File: src/rtl/game_ctrl.sv
// Round sequencer for the catch game: arms/reset the faller, runs the start countdown,
// accumulates the multi-round total and keeps the high score. Control outputs lag state by one cycle.
module game_ctrl #(
  parameter int TICK_W   = 26,
  parameter int ROUNDS   = 5,
  parameter int MAX_MISS = 3
) (
  input  logic        clk,
  input  logic        rst,
  input  logic        btn_start,
  input  logic        btn_pause,
  input  logic [20:0] seed_in,
  input  logic        drop_end,
  input  logic [3:0]  drop_score,
  input  logic [3:0]  drop_miss,
  output logic        drop_rst,
  output logic        drop_ena,
  output logic [20:0] drop_seed,
  output logic [2:0]  state,
  output logic [1:0]  countdown,
  output logic [3:0]  round,
  output logic [7:0]  total_score,
  output logic [7:0]  high_score,
  output logic        game_over,
  output logic        win
);

  typedef enum logic [2:0] {
    IDLE  = 3'd0,
    ARM   = 3'd1,
    COUNT = 3'd2,
    PLAY  = 3'd3,
    PAUSE = 3'd4,
    OVER  = 3'd5
  } state_t;

  localparam logic [3:0] MISS_LIM   = 4'(MAX_MISS);
  localparam logic [3:0] LAST_ROUND = 4'(ROUNDS - 1);

  state_t cur, nxt;

  logic              prev_start, prev_pause, post_rst;
  logic              start_rise, pause_rise;
  logic              arm_cnt, end_armed;
  logic [TICK_W-1:0] tick;
  logic              tick_wrap;
  logic [8:0]        sum9;
  logic [7:0]        sum_sat;
  logic              clr_game, add_score, inc_round, set_win, clr_win;

  // post_rst masks the first cycle after reset so a button held through reset yields no edge
  assign start_rise = btn_start & ~prev_start & ~post_rst;
  assign pause_rise = btn_pause & ~prev_pause & ~post_rst;
  assign tick_wrap  = &tick;
  assign sum9       = {1'b0, total_score} + {5'b0, drop_score};
  assign sum_sat    = sum9[8] ? 8'hFF : sum9[7:0];
  assign state      = cur;

  always_ff @(posedge clk) begin
    if (rst) cur <= IDLE;
    else     cur <= nxt;
  end

  always_comb begin
    nxt       = cur;
    clr_game  = 1'b0;
    add_score = 1'b0;
    inc_round = 1'b0;
    set_win   = 1'b0;
    clr_win   = 1'b0;
    case (cur)
      IDLE: begin
        if (start_rise) begin
          nxt      = ARM;
          clr_game = 1'b1;
        end
      end
      ARM: begin
        if (arm_cnt) nxt = COUNT;
      end
      COUNT: begin
        if (tick_wrap && countdown == 2'd1) nxt = PLAY;
      end
      PLAY: begin
        if (drop_miss >= MISS_LIM) begin
          nxt       = OVER;
          add_score = 1'b1;
          clr_win   = 1'b1;
        end else if (end_armed && drop_end) begin
          add_score = 1'b1;
          if (round == LAST_ROUND) begin
            nxt     = OVER;
            set_win = 1'b1;
          end else begin
            nxt       = ARM;
            inc_round = 1'b1;
          end
        end else if (pause_rise) begin
          nxt = PAUSE;
        end
      end
      PAUSE: begin
        if (start_rise)      nxt = IDLE;
        else if (pause_rise) nxt = PLAY;
      end
      OVER: begin
        if (start_rise) begin
          nxt      = ARM;
          clr_game = 1'b1;
        end
      end
      default: nxt = IDLE;
    endcase
  end

  always_ff @(posedge clk) begin
    if (rst) begin
      prev_start  <= 1'b0;
      prev_pause  <= 1'b0;
      post_rst    <= 1'b1;
      arm_cnt     <= 1'b0;
      end_armed   <= 1'b0;
      tick        <= '0;
      countdown   <= 2'd0;
      round       <= 4'd0;
      total_score <= 8'd0;
      high_score  <= 8'd0;
      win         <= 1'b0;
      drop_seed   <= 21'd0;
      drop_rst    <= 1'b0;
      drop_ena    <= 1'b0;
      game_over   <= 1'b0;
    end else begin
      prev_start <= btn_start;
      prev_pause <= btn_pause;
      post_rst   <= 1'b0;
      drop_rst   <= (cur == ARM);
      drop_ena   <= (cur == PLAY);
      game_over  <= (cur == OVER);
      arm_cnt    <= (cur == ARM) && !arm_cnt;

      if (cur == ARM && !arm_cnt) drop_seed <= seed_in;

      if (cur == ARM && arm_cnt) begin
        countdown <= 2'd3;
        tick      <= '0;
        end_armed <= 1'b0;
      end

      if (cur == COUNT) begin
        tick <= tick + TICK_W'(1);
        if (tick_wrap) countdown <= countdown - 2'd1;
      end

      if (cur == PLAY && !drop_end) end_armed <= 1'b1;

      if (clr_game) begin
        total_score <= 8'd0;
        round       <= 4'd0;
        win         <= 1'b0;
      end
      if (add_score) total_score <= sum_sat;
      if (inc_round) round <= round + 4'd1;
      if (set_win)   win <= 1'b1;
      if (clr_win)   win <= 1'b0;

      if (cur == OVER && total_score > high_score) high_score <= total_score;
    end
  end

endmodule

File: config.mk
export PLATFORM = asap7
export DESIGN_NAME = game_ctrl
export DESIGN_NICKNAME = d
export VERILOG_FILES = /design/src/rtl/game_ctrl.sv
export SDC_FILE = /design/constraint.sdc
export NUM_CORES = 1
export LEC_CHECK = 0
export BUFFER_PORTS_ARGS = -buffer_cell BUFx2_ASAP7_75t_R
export CORE_MARGIN = 1.2
export CORE_UTILIZATION = 45
export CORNER = BC
export CTS_CLUSTER_DIAMETER = 8
export DETAILED_ROUTE_END_ITERATION = 10
export PLACE_DENSITY = 0.78
export SLEW_MARGIN = 20
export SYNTH_ARGS = -nofsm -noshare
export SYNTH_HDL_FRONTEND = slang
export SYNTH_SLANG_ARGS = --single-unit
File: constraint.sdc
# times in ps, capacitances in fF
create_clock -name clk -period 387 [get_ports clk]
set_clock_uncertainty 5 [all_clocks]
set_input_delay 38.7 -clock clk [delete_from_list [all_inputs] [get_ports clk]]
set_output_delay 38.7 -clock clk [all_outputs]
set_load 1 [all_outputs]
==> metrics, run 1 <==
Tot GR Track Use 7.24%; number of storage elements in the synthesis netlist 81; register area 23.6 um2; vias in the first global route 4,375; commonest cells after routing, fill and taps aside BUFx2 (86), DFFHQNx1 (81), INVx1 (78), NAND2x1 (38), OA211x2 (36); Clk Latency, worst-skew pair 48 ps; CP Buf/Inv Count 0; Core ar. 137 um2; syn nets 537; # rows 43; dominant cells by area after synthesis DFFHQNx1 (38%), OA211x2 (6.7%), INVx1 (5.4%); synth warn 1; Synth area leader DFFHQNx1; share of layout cells above drive strength 1 36.2%; number of port buffers 83; Max Fclk 3410 MHz; Final ANT Viol Nets 0; first-pass GRT wire length 1920 um; outcome complete, no violations; min cycle time layout 294 ps; Slew @ Worst Pin 134 ps; Crit path largest cell delay 55 ps; Mapped Cells 502; CTS sink cnt 81; # DRC 0; GRT Residual Overflow 0; Detailed Place HPWL 882 um; CTS tree done; Die Width 14.2 um; commonest non-fill, non-tap cell in the layout BUFx2; maximum vdd drop 3.18 mV; cell mode on critical path OR4x1; I/O pin total 84; Post-Route Utilization 52.0%; Arrival @ worst endpoint 328 ps; DP Worst Slack 94.9 ps; DRT iter0 DRCs 125; period utilization 75.8%; cell family with most CP delay simple AND/OR/NAND/NOR gates; Setup Buffers After CTS 0; Worst Path Required 421 ps; RSZ-0062 raised after global routing no; endpoints failing setup 0; setup TNS 0 ps; Max Cap Viol 0; Initial Utilization 46.0%; leakage power 0.0452 uW; Area Growth Syn to Fin 13.0%; hold slack 3.73 ps; routability cong. 0.568; endpoints failing hold 0; Hold WC Path Type input port to flop; TritonCTS buffer count 9; fill count 670; DR vias/cell 6.93; slowest CP cell DFFHQNx1; CP endpoint kind flop; routed wire length 1190 um; WS Path Type flop to flop; clock root buffer BUFx4; area of the die 202 um2; Netlist Area Pre-Place 62.9 um2; type of origin of the critical path flop; Yosys cell types 41; vias 4,600; clock slew at reported path FFs 20 ps; crit path cell chain OR4x1 -> OR4x1 -> OR4x2 -> OR4x1 -> OAI22x1 -> AND3x2; CTS Buffer Depth 2; Max-slew headroom 58.2%; DIE HEIGHT 14.2 um; fin nets 608; crit path max fanout 10; Multi-input gate area 33.4 um2; number of H-tree levels 3; Syn Area/Cell 0.125 um2; sequential fraction of the synthesis area 37.6%; Final WS setup 93.5 ps; largest net degree at the start of global routing 43; wire per inst 1.79 um; max-slew violation count 0; Synth top area share 37.6%; pwr/cell area 12,600 nW/um2; n_diodes 0; 1st-pass router iterations 4
## routing by layer
layer	routed length (um)	vias to the layer above	track usage, %
M2	438	2423	15.2
M7	0	-	0
M1	-	1865	-
M4	108	59	2.14
M6	0	0	0
M3	578	253	14.6
M5	61	0	3.40
## Yosys cell counts
cell type,n
AO21x1,22
AO32x1,3
AND5x1,1
NOR3x1,2
AND3x2,1
MAJx2,3
OR5x1,2
OR3x1,26
AOI221x1,1
OA222x2,1
AO22x1,2
OR3x2,4
BUFx3,2
NAND2x1,38
AND4x1,1
FAx1,1
DFFHQNx1,81
OR2x4,2
XNOR2x2,3
XOR2x2,9
OAI22x1,2
OA31x2,1
OA211x2,36
OR3x4,1
AND2x2,14
NAND3x1,3
INVx1,78
AOI211x1,10
OR4x2,2
NOR2x1,17
OAI21x1,9
AOI21x1,16
AND3x1,27
BUFx6f,3
OR4x1,25
OR2x2,7
AOI22x1,2
OA21x2,21
BUFx5,1
BUFx2,20
BUFx4f,2
## area by class of cell
type                    count  area share (%)
clock buffers              12            1.72
clock inverters             4           0.451
inverters                  78            4.80
multi-input cells         315            47.1
flip-flops and latches     81            33.2
well taps                  86            3.53
repair buffers             88            9.17
## sequential cells by signal, summed over array words and instances, names as in the netlist, 2 cells and up
| signal | flops |
|---|---|
| countdown | 2 |
| state | 3 |
| total_score | 8 |
| drop_seed | 21 |
| tick | 26 |
| round | 4 |
| high_score | 8 |
## timing repair
item                       in CTS  in global routing
hold endpoints to repair        2                  0
setup endpoints to repair       0                  0
gates resized for setup         0                  0
hold buffers                    2                  0
## through the flow
| stage | total power [uW] | cell area [um2] | std cells |
|---|---|---|---|
| final | 899 | 71.0 | 664 |
| after global routing | 927 | 71.0 | 664 |
| after CTS | 903 | 71.0 | 664 |
| after detailed placement | 720 | 69.4 | 646 |
| after global placement | 716 | 69.4 | 646 |
| after floorplan | 661 | 62.9 | 502 |
## cell families (layout without fill, tap and decap cells)
group | after synthesis | after routing | synth area share, %
buffers and inverters | 106 | 182 | 9.27
DFF | 81 | 81 | 37.6
xor gates and xnor gates | 12 | 12 | 3.06
AOI/OAI and AO/OA | 126 | 126 | 23.4
and+or+nand+nor | 173 | 173 | 25.8
adders and majority gates | 4 | 4 | 0.950
## power by group
group	switching, uW	total, uW	leakage [uW]	internal (uW)
Sequential	38.2	427	0.0133	389
Combinational	141	281	0.0308	140
Clock	113	190	0.00113	77.4
## final timing paths
path,depth (start not counted),start,endpoint,slack (ps)
setup / recovery,6,tick[0]$_SDFFE_PP0P_,tick[23]$_SDFFE_PP0P_,93
setup reg to reg,6,tick[0]$_SDFFE_PP0P_,tick[23]$_SDFFE_PP0P_,93
hold reg to reg,1,tick[10]$_SDFFE_PP0P_,tick[10]$_SDFFE_PP0P_,31
hold / removal,2,seed_in[9],drop_seed[9]$_SDFFE_PP0P_,4
## worst register-to-register path, delay by kind of cell (launching register included)
kind / cells / stage delay (ps)
flops: 1 / 55
compound gates: 1 / 15
simple gates: 5 / 210
Power figures use the tool's default switching activity.
==> run 2, diff against run 1 <==
Clock period 387 ps to 290 ps, I/O delays scaled along.
==> metrics, run 2 (synthesized netlist as in run 1, its figures left out) <==
area of the die 202 um2 (unchanged); GRT Residual Overflow 0 (unchanged); leakage power 0.0476 uW (was 0.0452 uW); Placement Cell Area 70.1 um2 (was 69.4 um2); DIE HEIGHT 14.2 um (unchanged); Clk Latency, worst-skew pair 49 ps (was 48 ps); Largest register FFs 26 (unchanged); Hold WC Path Type input port to flop (unchanged); RSZ-0062 raised after global routing no (unchanged); FF-to-FF End tick[23]$_SDFFE_PP0P_ (unchanged); Setup crit end tick[23]$_SDFFE_PP0P_ (unchanged); Tot GR Track Use 7.74% (was 7.24%); fin nets 640 (was 608); crit path max fanout 6 (was 10); WP depth 6 (unchanged); flop-to-flop setup slack 39 ps (was 93 ps); slowest CP cell DFFHQNx1 (unchanged); pwr/cell area 16,900 nW/um2 (was 12,600 nW/um2); type of origin of the critical path flop (unchanged); cell mode on critical path OR4x1 (unchanged); TritonCTS buffer count 9 (unchanged); I/O pin total 84 (unchanged); Arrival @ worst endpoint 286 ps (was 328 ps); CTS tree done (unchanged); min cycle time layout 251 ps (was 294 ps); first-pass GRT wire length 2030 um (was 1920 um); Worst Path Required 325 ps (was 421 ps); outcome complete, no violations (unchanged); crit path cell chain OR3x2 -> OR4x1 -> OR4x2 -> OR4x1 -> OAI22x1 -> AND3x2 (was OR4x1 -> OR4x1 -> OR4x2 -> OR4x1 -> OAI22x1 -> AND3x2); # DRC 0 (unchanged); max-slew violation count 0 (unchanged); # rows 43 (unchanged); registers with the most flip-flops tick: 26 flops, drop_seed: 21 flops (unchanged); CTS Buffer Depth 2 (unchanged); Core ar. 137 um2 (unchanged); total power 1240 uW (was 899 uW); share of layout cells above drive strength 1 39.5% (was 36.2%); Reg with most FFs tick (unchanged); n_diodes 0 (unchanged); period utilization 86.5% (was 75.8%); Slew @ Worst Pin 92.5 ps (was 134 ps); Max Cap Viol 0 (unchanged); CP endpoint kind flop (unchanged); post-CTS sizing 0 (unchanged); vias in the first global route 4,619 (was 4,375); design area 73.7 um2 (was 71.0 um2); Area Growth Syn to Fin 17.2% (was 13.0%); clock slew at reported path FFs 21 ps (was 20 ps); Crit path largest cell delay 52 ps (was 55 ps); clock root buffer BUFx4 (unchanged); routability cong. 0.581 (was 0.568); vias 4,853 (was 4,600); # hold bufs at CTS 24 (was 2); commonest cells after routing, fill and taps aside BUFx2 (108), DFFHQNx1 (81), INVx1 (78), NAND2x1 (38), OA211x2 (36) (was BUFx2 (86), DFFHQNx1 (81), INVx1 (78), NAND2x1 (38), OA211x2 (36)); Max Fclk 3980 MHz (was 3410 MHz); largest net degree at the start of global routing 36 (was 43); CTS sink cnt 81 (unchanged); Crit. Startpoint tick[8]$_SDFFE_PP0P_ (was tick[0]$_SDFFE_PP0P_); DRT iter0 DRCs 112 (was 125); cell family with most CP delay simple AND/OR/NAND/NOR gates (unchanged); setup TNS 0 ps (unchanged); commonest non-fill, non-tap cell in the layout BUFx2 (unchanged); Die Width 14.2 um (unchanged); number of H-tree levels 3 (unchanged); maximum vdd drop 4.02 mV (was 3.18 mV); endpoints failing setup 0 (unchanged); RR Startpoint tick[8]$_SDFFE_PP0P_ (was tick[0]$_SDFFE_PP0P_); Initial Utilization 46.0% (unchanged); Max-slew headroom 71.1% (was 58.2%); 1st-pass router iterations 4 (unchanged); wire per inst 1.84 um (was 1.79 um); Worst R2R Path Depth 6 (unchanged); fill count 685 (was 670); WS Path Type flop to flop (unchanged); Detailed Place HPWL 937 um (was 882 um); Setup Buffers After CTS 0 (unchanged); number of port buffers 83 (unchanged); Final ANT Viol Nets 0 (unchanged); CP Buf/Inv Count 0 (unchanged); routed wire length 1280 um (was 1190 um); endpoints failing hold 0 (unchanged); DR vias/cell 6.97 (was 6.93)
## run 2: changes by cell type in the layout (fill, tap and decap cells not counted), sizes merged
cell  delta
BUF     +33
INV      -1
## run 2: layer usage
layer / routed length [um] / GRT usage, %
M4: 106 / 2.02
M5: 57 / 3.17
M3: 648 / 16.4
M2: 469 / 15.9
M7: 0 / 0
M6: 0 / 0
## run 2: report_power, final
| part | leakage (uW) | switching [uW] | total (uW) | internal, uW |
|---|---|---|---|---|
| logic | 0.0330 | 206 | 405 | 199 |
| clock network | 0.00135 | 152 | 280 | 128 |
| registers | 0.0133 | 40.0 | 559 | 519 |
| total | 0.0476 | 398 | 1240 | 846 |
## run 2: area by class of cell
cell class / count / area (um2) / share of cell area, %
inverter: 78 / 3.41 / 4.63
clock inverter: 3 / 0.248 / 0.336
multi-input combinational: 315 / 33.4 / 45.4
timing repair buffer: 120 / 8.98 / 12.2
tap: 86 / 2.51 / 3.40
sequential: 81 / 23.6 / 32.0
clock buffer: 13 / 1.50 / 2.04
## run 2: worst min path at each step
| stage | start | endpoint | cells past startpoint |
|---|---|---|---|
| 3_5_place_dp | tick[10]$_SDFFE_PP0P_ | tick[10]$_SDFFE_PP0P_ | 1 |
| 4_1_cts | btn_start | prev_start$_SDFF_PP0_ | 3 |
| 2_1_floorplan | rst | post_rst$_DFF_P_ | 0 |
| 6_report | drop_miss[3] | win$_SDFFE_PP0P_ | 3 |
| 5_1_grt | btn_pause | prev_pause$_SDFF_PP0_ | 3 |
| 3_3_place_gp | tick[10]$_SDFFE_PP0P_ | tick[10]$_SDFFE_PP0P_ | 1 |
## run 2: metrics by stage
stage	std cells	util [%]	hold WS, ps	worst slack [ps]
2_1_floorplan	502	-	14.8	26.5
3_3_place_gp	655	51.3	31.1	42.4
3_5_place_dp	655	51.3	31.1	37.3
4_1_cts	695	53.9	0.0692	40.3
5_1_grt	696	53.9	0.693	32.4
6_report	696	53.9	3.60	39.0
## run 2: worst register-to-register path: stages, from the launching register on
cell,delay (ps)
DFFHQNx1,52
OR3x2,34
OR4x1,36
OR4x2,42
OR4x1,38
OAI22x1,15
AND3x2,22
==> run 3, diff against run 2 <==
Settings changed: ABC_AREA set to 1, PLACE_DENSITY 0.78 to 0.77.
==> metrics, run 3 <==
M3 Wirelength 639 um (was 648 um); Mapped Cells 555 (was 502); CTS tree done (unchanged); Crit. Startpoint state[0]$_SDFFE_PP0P_ (was tick[8]$_SDFFE_PP0P_); commonest cells after routing, fill and taps aside BUFx2 (109), NAND2x1 (81), DFFHQNx1 (81), INVx1 (73), NOR2x1 (41) (was BUFx2 (108), DFFHQNx1 (81), INVx1 (78), NAND2x1 (38), OA211x2 (36)); number of port buffers 83 (unchanged); routed wire length 1340 um (was 1280 um); DIE HEIGHT 14.8 um (was 14.2 um); design area 82.3 um2 (was 73.7 um2); WS Path Type flop to flop (unchanged); endpoints failing hold 0 (unchanged); period utilization 79.1% (was 86.5%); vias 4,869 (was 4,853); Detailed Place HPWL 1020 um (was 937 um); Final ANT Viol Nets 0 (unchanged); Syn Area/Cell 0.125 um2 (about the same); share of layout cells above drive strength 1 37.0% (was 39.5%); Yosys cell types 42 (was 41); Reg with most FFs tick (unchanged); post-CTS sizing 0 (unchanged); Tot GR Track Use 7.59% (was 7.74%); Max Fclk 4360 MHz (was 3980 MHz); DRT M2 WL 545 um (was 469 um); # rows 45 (was 43); dominant cells by area after synthesis DFFHQNx1 (34%), NAND2x1 (10%), AOI21x1 (5.2%) (was DFFHQNx1 (38%), OA211x2 (6.7%), INVx1 (5.4%)); clock root buffer BUFx4 (unchanged); Worst Path Required 327 ps (was 325 ps); Hold WC Path Type input port to flop (unchanged); CP endpoint kind flop (unchanged); Worst Hold Depth 4 (was 3); Max-slew headroom 68.1% (was 71.1%); CTS Buffer Depth 2 (unchanged); Hold Startpoint drop_miss[3] (unchanged); Final WS setup 60.7 ps (was 39.0 ps); largest net degree at the start of global routing 38 (was 36); # DRC 0 (unchanged); min cycle time layout 229 ps (was 251 ps); Post-synth top flop DFFHQNx1 (unchanged); slowest CP cell DFFHQNx1 (unchanged); Slew @ Worst Pin 102 ps (was 92.5 ps); area of the die 220 um2 (was 202 um2); crit path max fanout 13 (was 6); endpoints failing setup 0 (unchanged); DRT iter0 DRCs 94 (was 112); Arrival @ worst endpoint 267 ps (was 286 ps); Commonest cells post-synth DFFHQNx1 (81), NAND2x1 (81), INVx1 (73) (was DFFHQNx1 (81), INVx1 (78), NAND2x1 (38)); syn nets 590 (was 537); FF-to-FF End tick[11]$_SDFFE_PP0P_ (was tick[23]$_SDFFE_PP0P_); 1st-pass router iterations 3 (was 4); maximum vdd drop 5.28 mV (was 4.02 mV); Post-synth ARST share 0% (unchanged); fill count 740 (was 685); CTS sink cnt 81 (unchanged); Largest register FFs 26 (unchanged); TritonCTS buffer count 9 (unchanged); Placement Cell Area 76.9 um2 (was 70.1 um2); vias in the first global route 4,848 (was 4,619); # hold bufs at CTS 26 (was 24); max-slew violation count 0 (unchanged); first-pass GRT wire length 2230 um (was 2030 um); clock slew at reported path FFs 22 ps (was 21 ps); RSZ-0062 raised after global routing no (unchanged); Netlist Area Pre-Place 69.6 um2 (was 62.9 um2); synth warn 1 (unchanged); Core ar. 150 um2 (was 137 um2); hold worst-path end win$_SDFFE_PP0P_ (unchanged); commonest non-fill, non-tap cell in the layout BUFx2 (unchanged); DP Worst Slack 59.9 ps (was 37.3 ps); n_diodes 0 (unchanged); Initial Utilization 46.3% (was 46.0%); Clk Latency, worst-skew pair 50 ps (was 49 ps); Max Cap Viol 0 (unchanged); flop-to-flop setup slack 61 ps (was 39 ps); Area Growth Syn to Fin 18.2% (was 17.2%); Die Width 14.8 um (was 14.2 um); routability cong. 0.568 (was 0.581); setup TNS 0 ps (unchanged); cell mode on critical path AND3x1 (was OR4x1); RR Startpoint state[0]$_SDFFE_PP0P_ (was tick[8]$_SDFFE_PP0P_); type of origin of the critical path flop (unchanged); Setup Buffers After CTS 0 (unchanged); I/O pin total 84 (unchanged); fin nets 695 (was 640); crit path cell chain INVx3 -> AND3x1 -> NAND2x2 -> INVx2 -> AO21x1 -> NAND2x1 -> AND3x1 (was OR3x2 -> OR4x1 -> OR4x2 -> OR4x1 -> OAI22x1 -> AND3x2); Synth area leader DFFHQNx1 (unchanged); total power 1330 uW (was 1240 uW); pwr/cell area 16,200 nW/um2 (was 16,900 nW/um2); registers with the most flip-flops tick: 26 flops, drop_seed: 21 flops (unchanged); outcome complete, no violations (unchanged); number of storage elements in the synthesis netlist 81 (unchanged); GRT Residual Overflow 0 (unchanged); sequential fraction of the synthesis area 33.9% (was 37.6%); Worst R2R Path Depth 7 (was 6); DR vias/cell 6.45 (was 6.97); Synth top area share 33.9% (was 37.6%); wire per inst 1.78 um (was 1.84 um); routed wl M4 103 um (was 106 um); Crit path largest cell delay 51 ps (was 52 ps); leakage power 0.0514 uW (was 0.0476 uW); number of H-tree levels 3 (unchanged)
==> run 3: cell count changes after synthesis, moves of 15 or more <==
cell / change
NAND2x1: +43
AOI21x1: +15
NOR2x1: +24
OR3x1: -25
OAI21x1: +20
OR4x1: -21
==> run 3: per-layer routing <==
metal	vias to the layer above	share of wire (%)	GRT usage, %
M1	1986	-	-
M2	2598	41	17.0
M3	230	48	14.7
M4	55	7.7	2.40
M5	0	4.0	2.74
M6	0	0	0
M7	-	0	0
==> run 3: area by class of cell <==
| type | instances | area (um2) | area share (%) |
|---|---|---|---|
| Sequential cell | 81 | 23.6 | 28.7 |
| Timing Repair Buffer | 114 | 8.38 | 10.2 |
| Tap cell | 90 | 2.62 | 3.19 |
| Multi-Input combinational cell | 358 | 39.4 | 47.8 |
| Clock inverter | 4 | 1.28 | 1.56 |
| Inverter | 96 | 4.78 | 5.81 |
| Clock buffer | 12 | 2.23 | 2.71 |
==> run 3: worst max-delay path by stage <==
stage                                  end  slack (ps)  cells past startpoint
6_report             tick[11]$_SDFFE_PP0P_          61                      7
5_1_grt         drop_seed[17]$_SDFFE_PP0P_          51                      6
4_1_cts               tick[3]$_SDFFE_PP0P_          61                      7
3_5_place_dp          tick[3]$_SDFFE_PP0P_          60                      7
3_3_place_gp    high_score[0]$_SDFFE_PP0P_          65                      7
2_1_floorplan  total_score[5]$_SDFFE_PP0P_          81                      9
==> run 3: cells by family (layout without fill, tap and decap cells) <==
kind of cell               after synthesis  count (layout)  share of synthesized area [%]
DFF                                     81              81                           33.9
adders and majority gates                3               3                          0.670
xor gates and xnor gates                11              11                           2.55
buffers and inverters                  116             226                           9.53
and+or+nand+nor                        214             214                           31.9
AOI/OAI and AO/OA                      130             130                           21.4
==> run 3: worst max-delay path, delay by kind of cell, from the launching register on <==
| kind | cells | cell delay (ps) |
|---|---|---|
| compound gates | 1 | 24 |
| buf+inv | 2 | 30 |
| flops | 1 | 51 |
| simple gates | 4 | 110 |
==> run 3: power by group <==
group          switching, uW  leakage, uW  internal [uW]  total (uW)
registers               39.3       0.0133            505         544
clock network            179      0.00243            225         404
logic                    211       0.0357            173         384
==> run 3: stage by stage <==
step	cells	utilization [%]	hold slack [ps]
2_1_floorplan	555	-	14.8
3_3_place_gp	713	51.2	39.6
3_5_place_dp	713	51.2	40.3
4_1_cts	755	54.8	1.23
5_1_grt	755	54.8	0.941
6_report	755	54.8	2.41
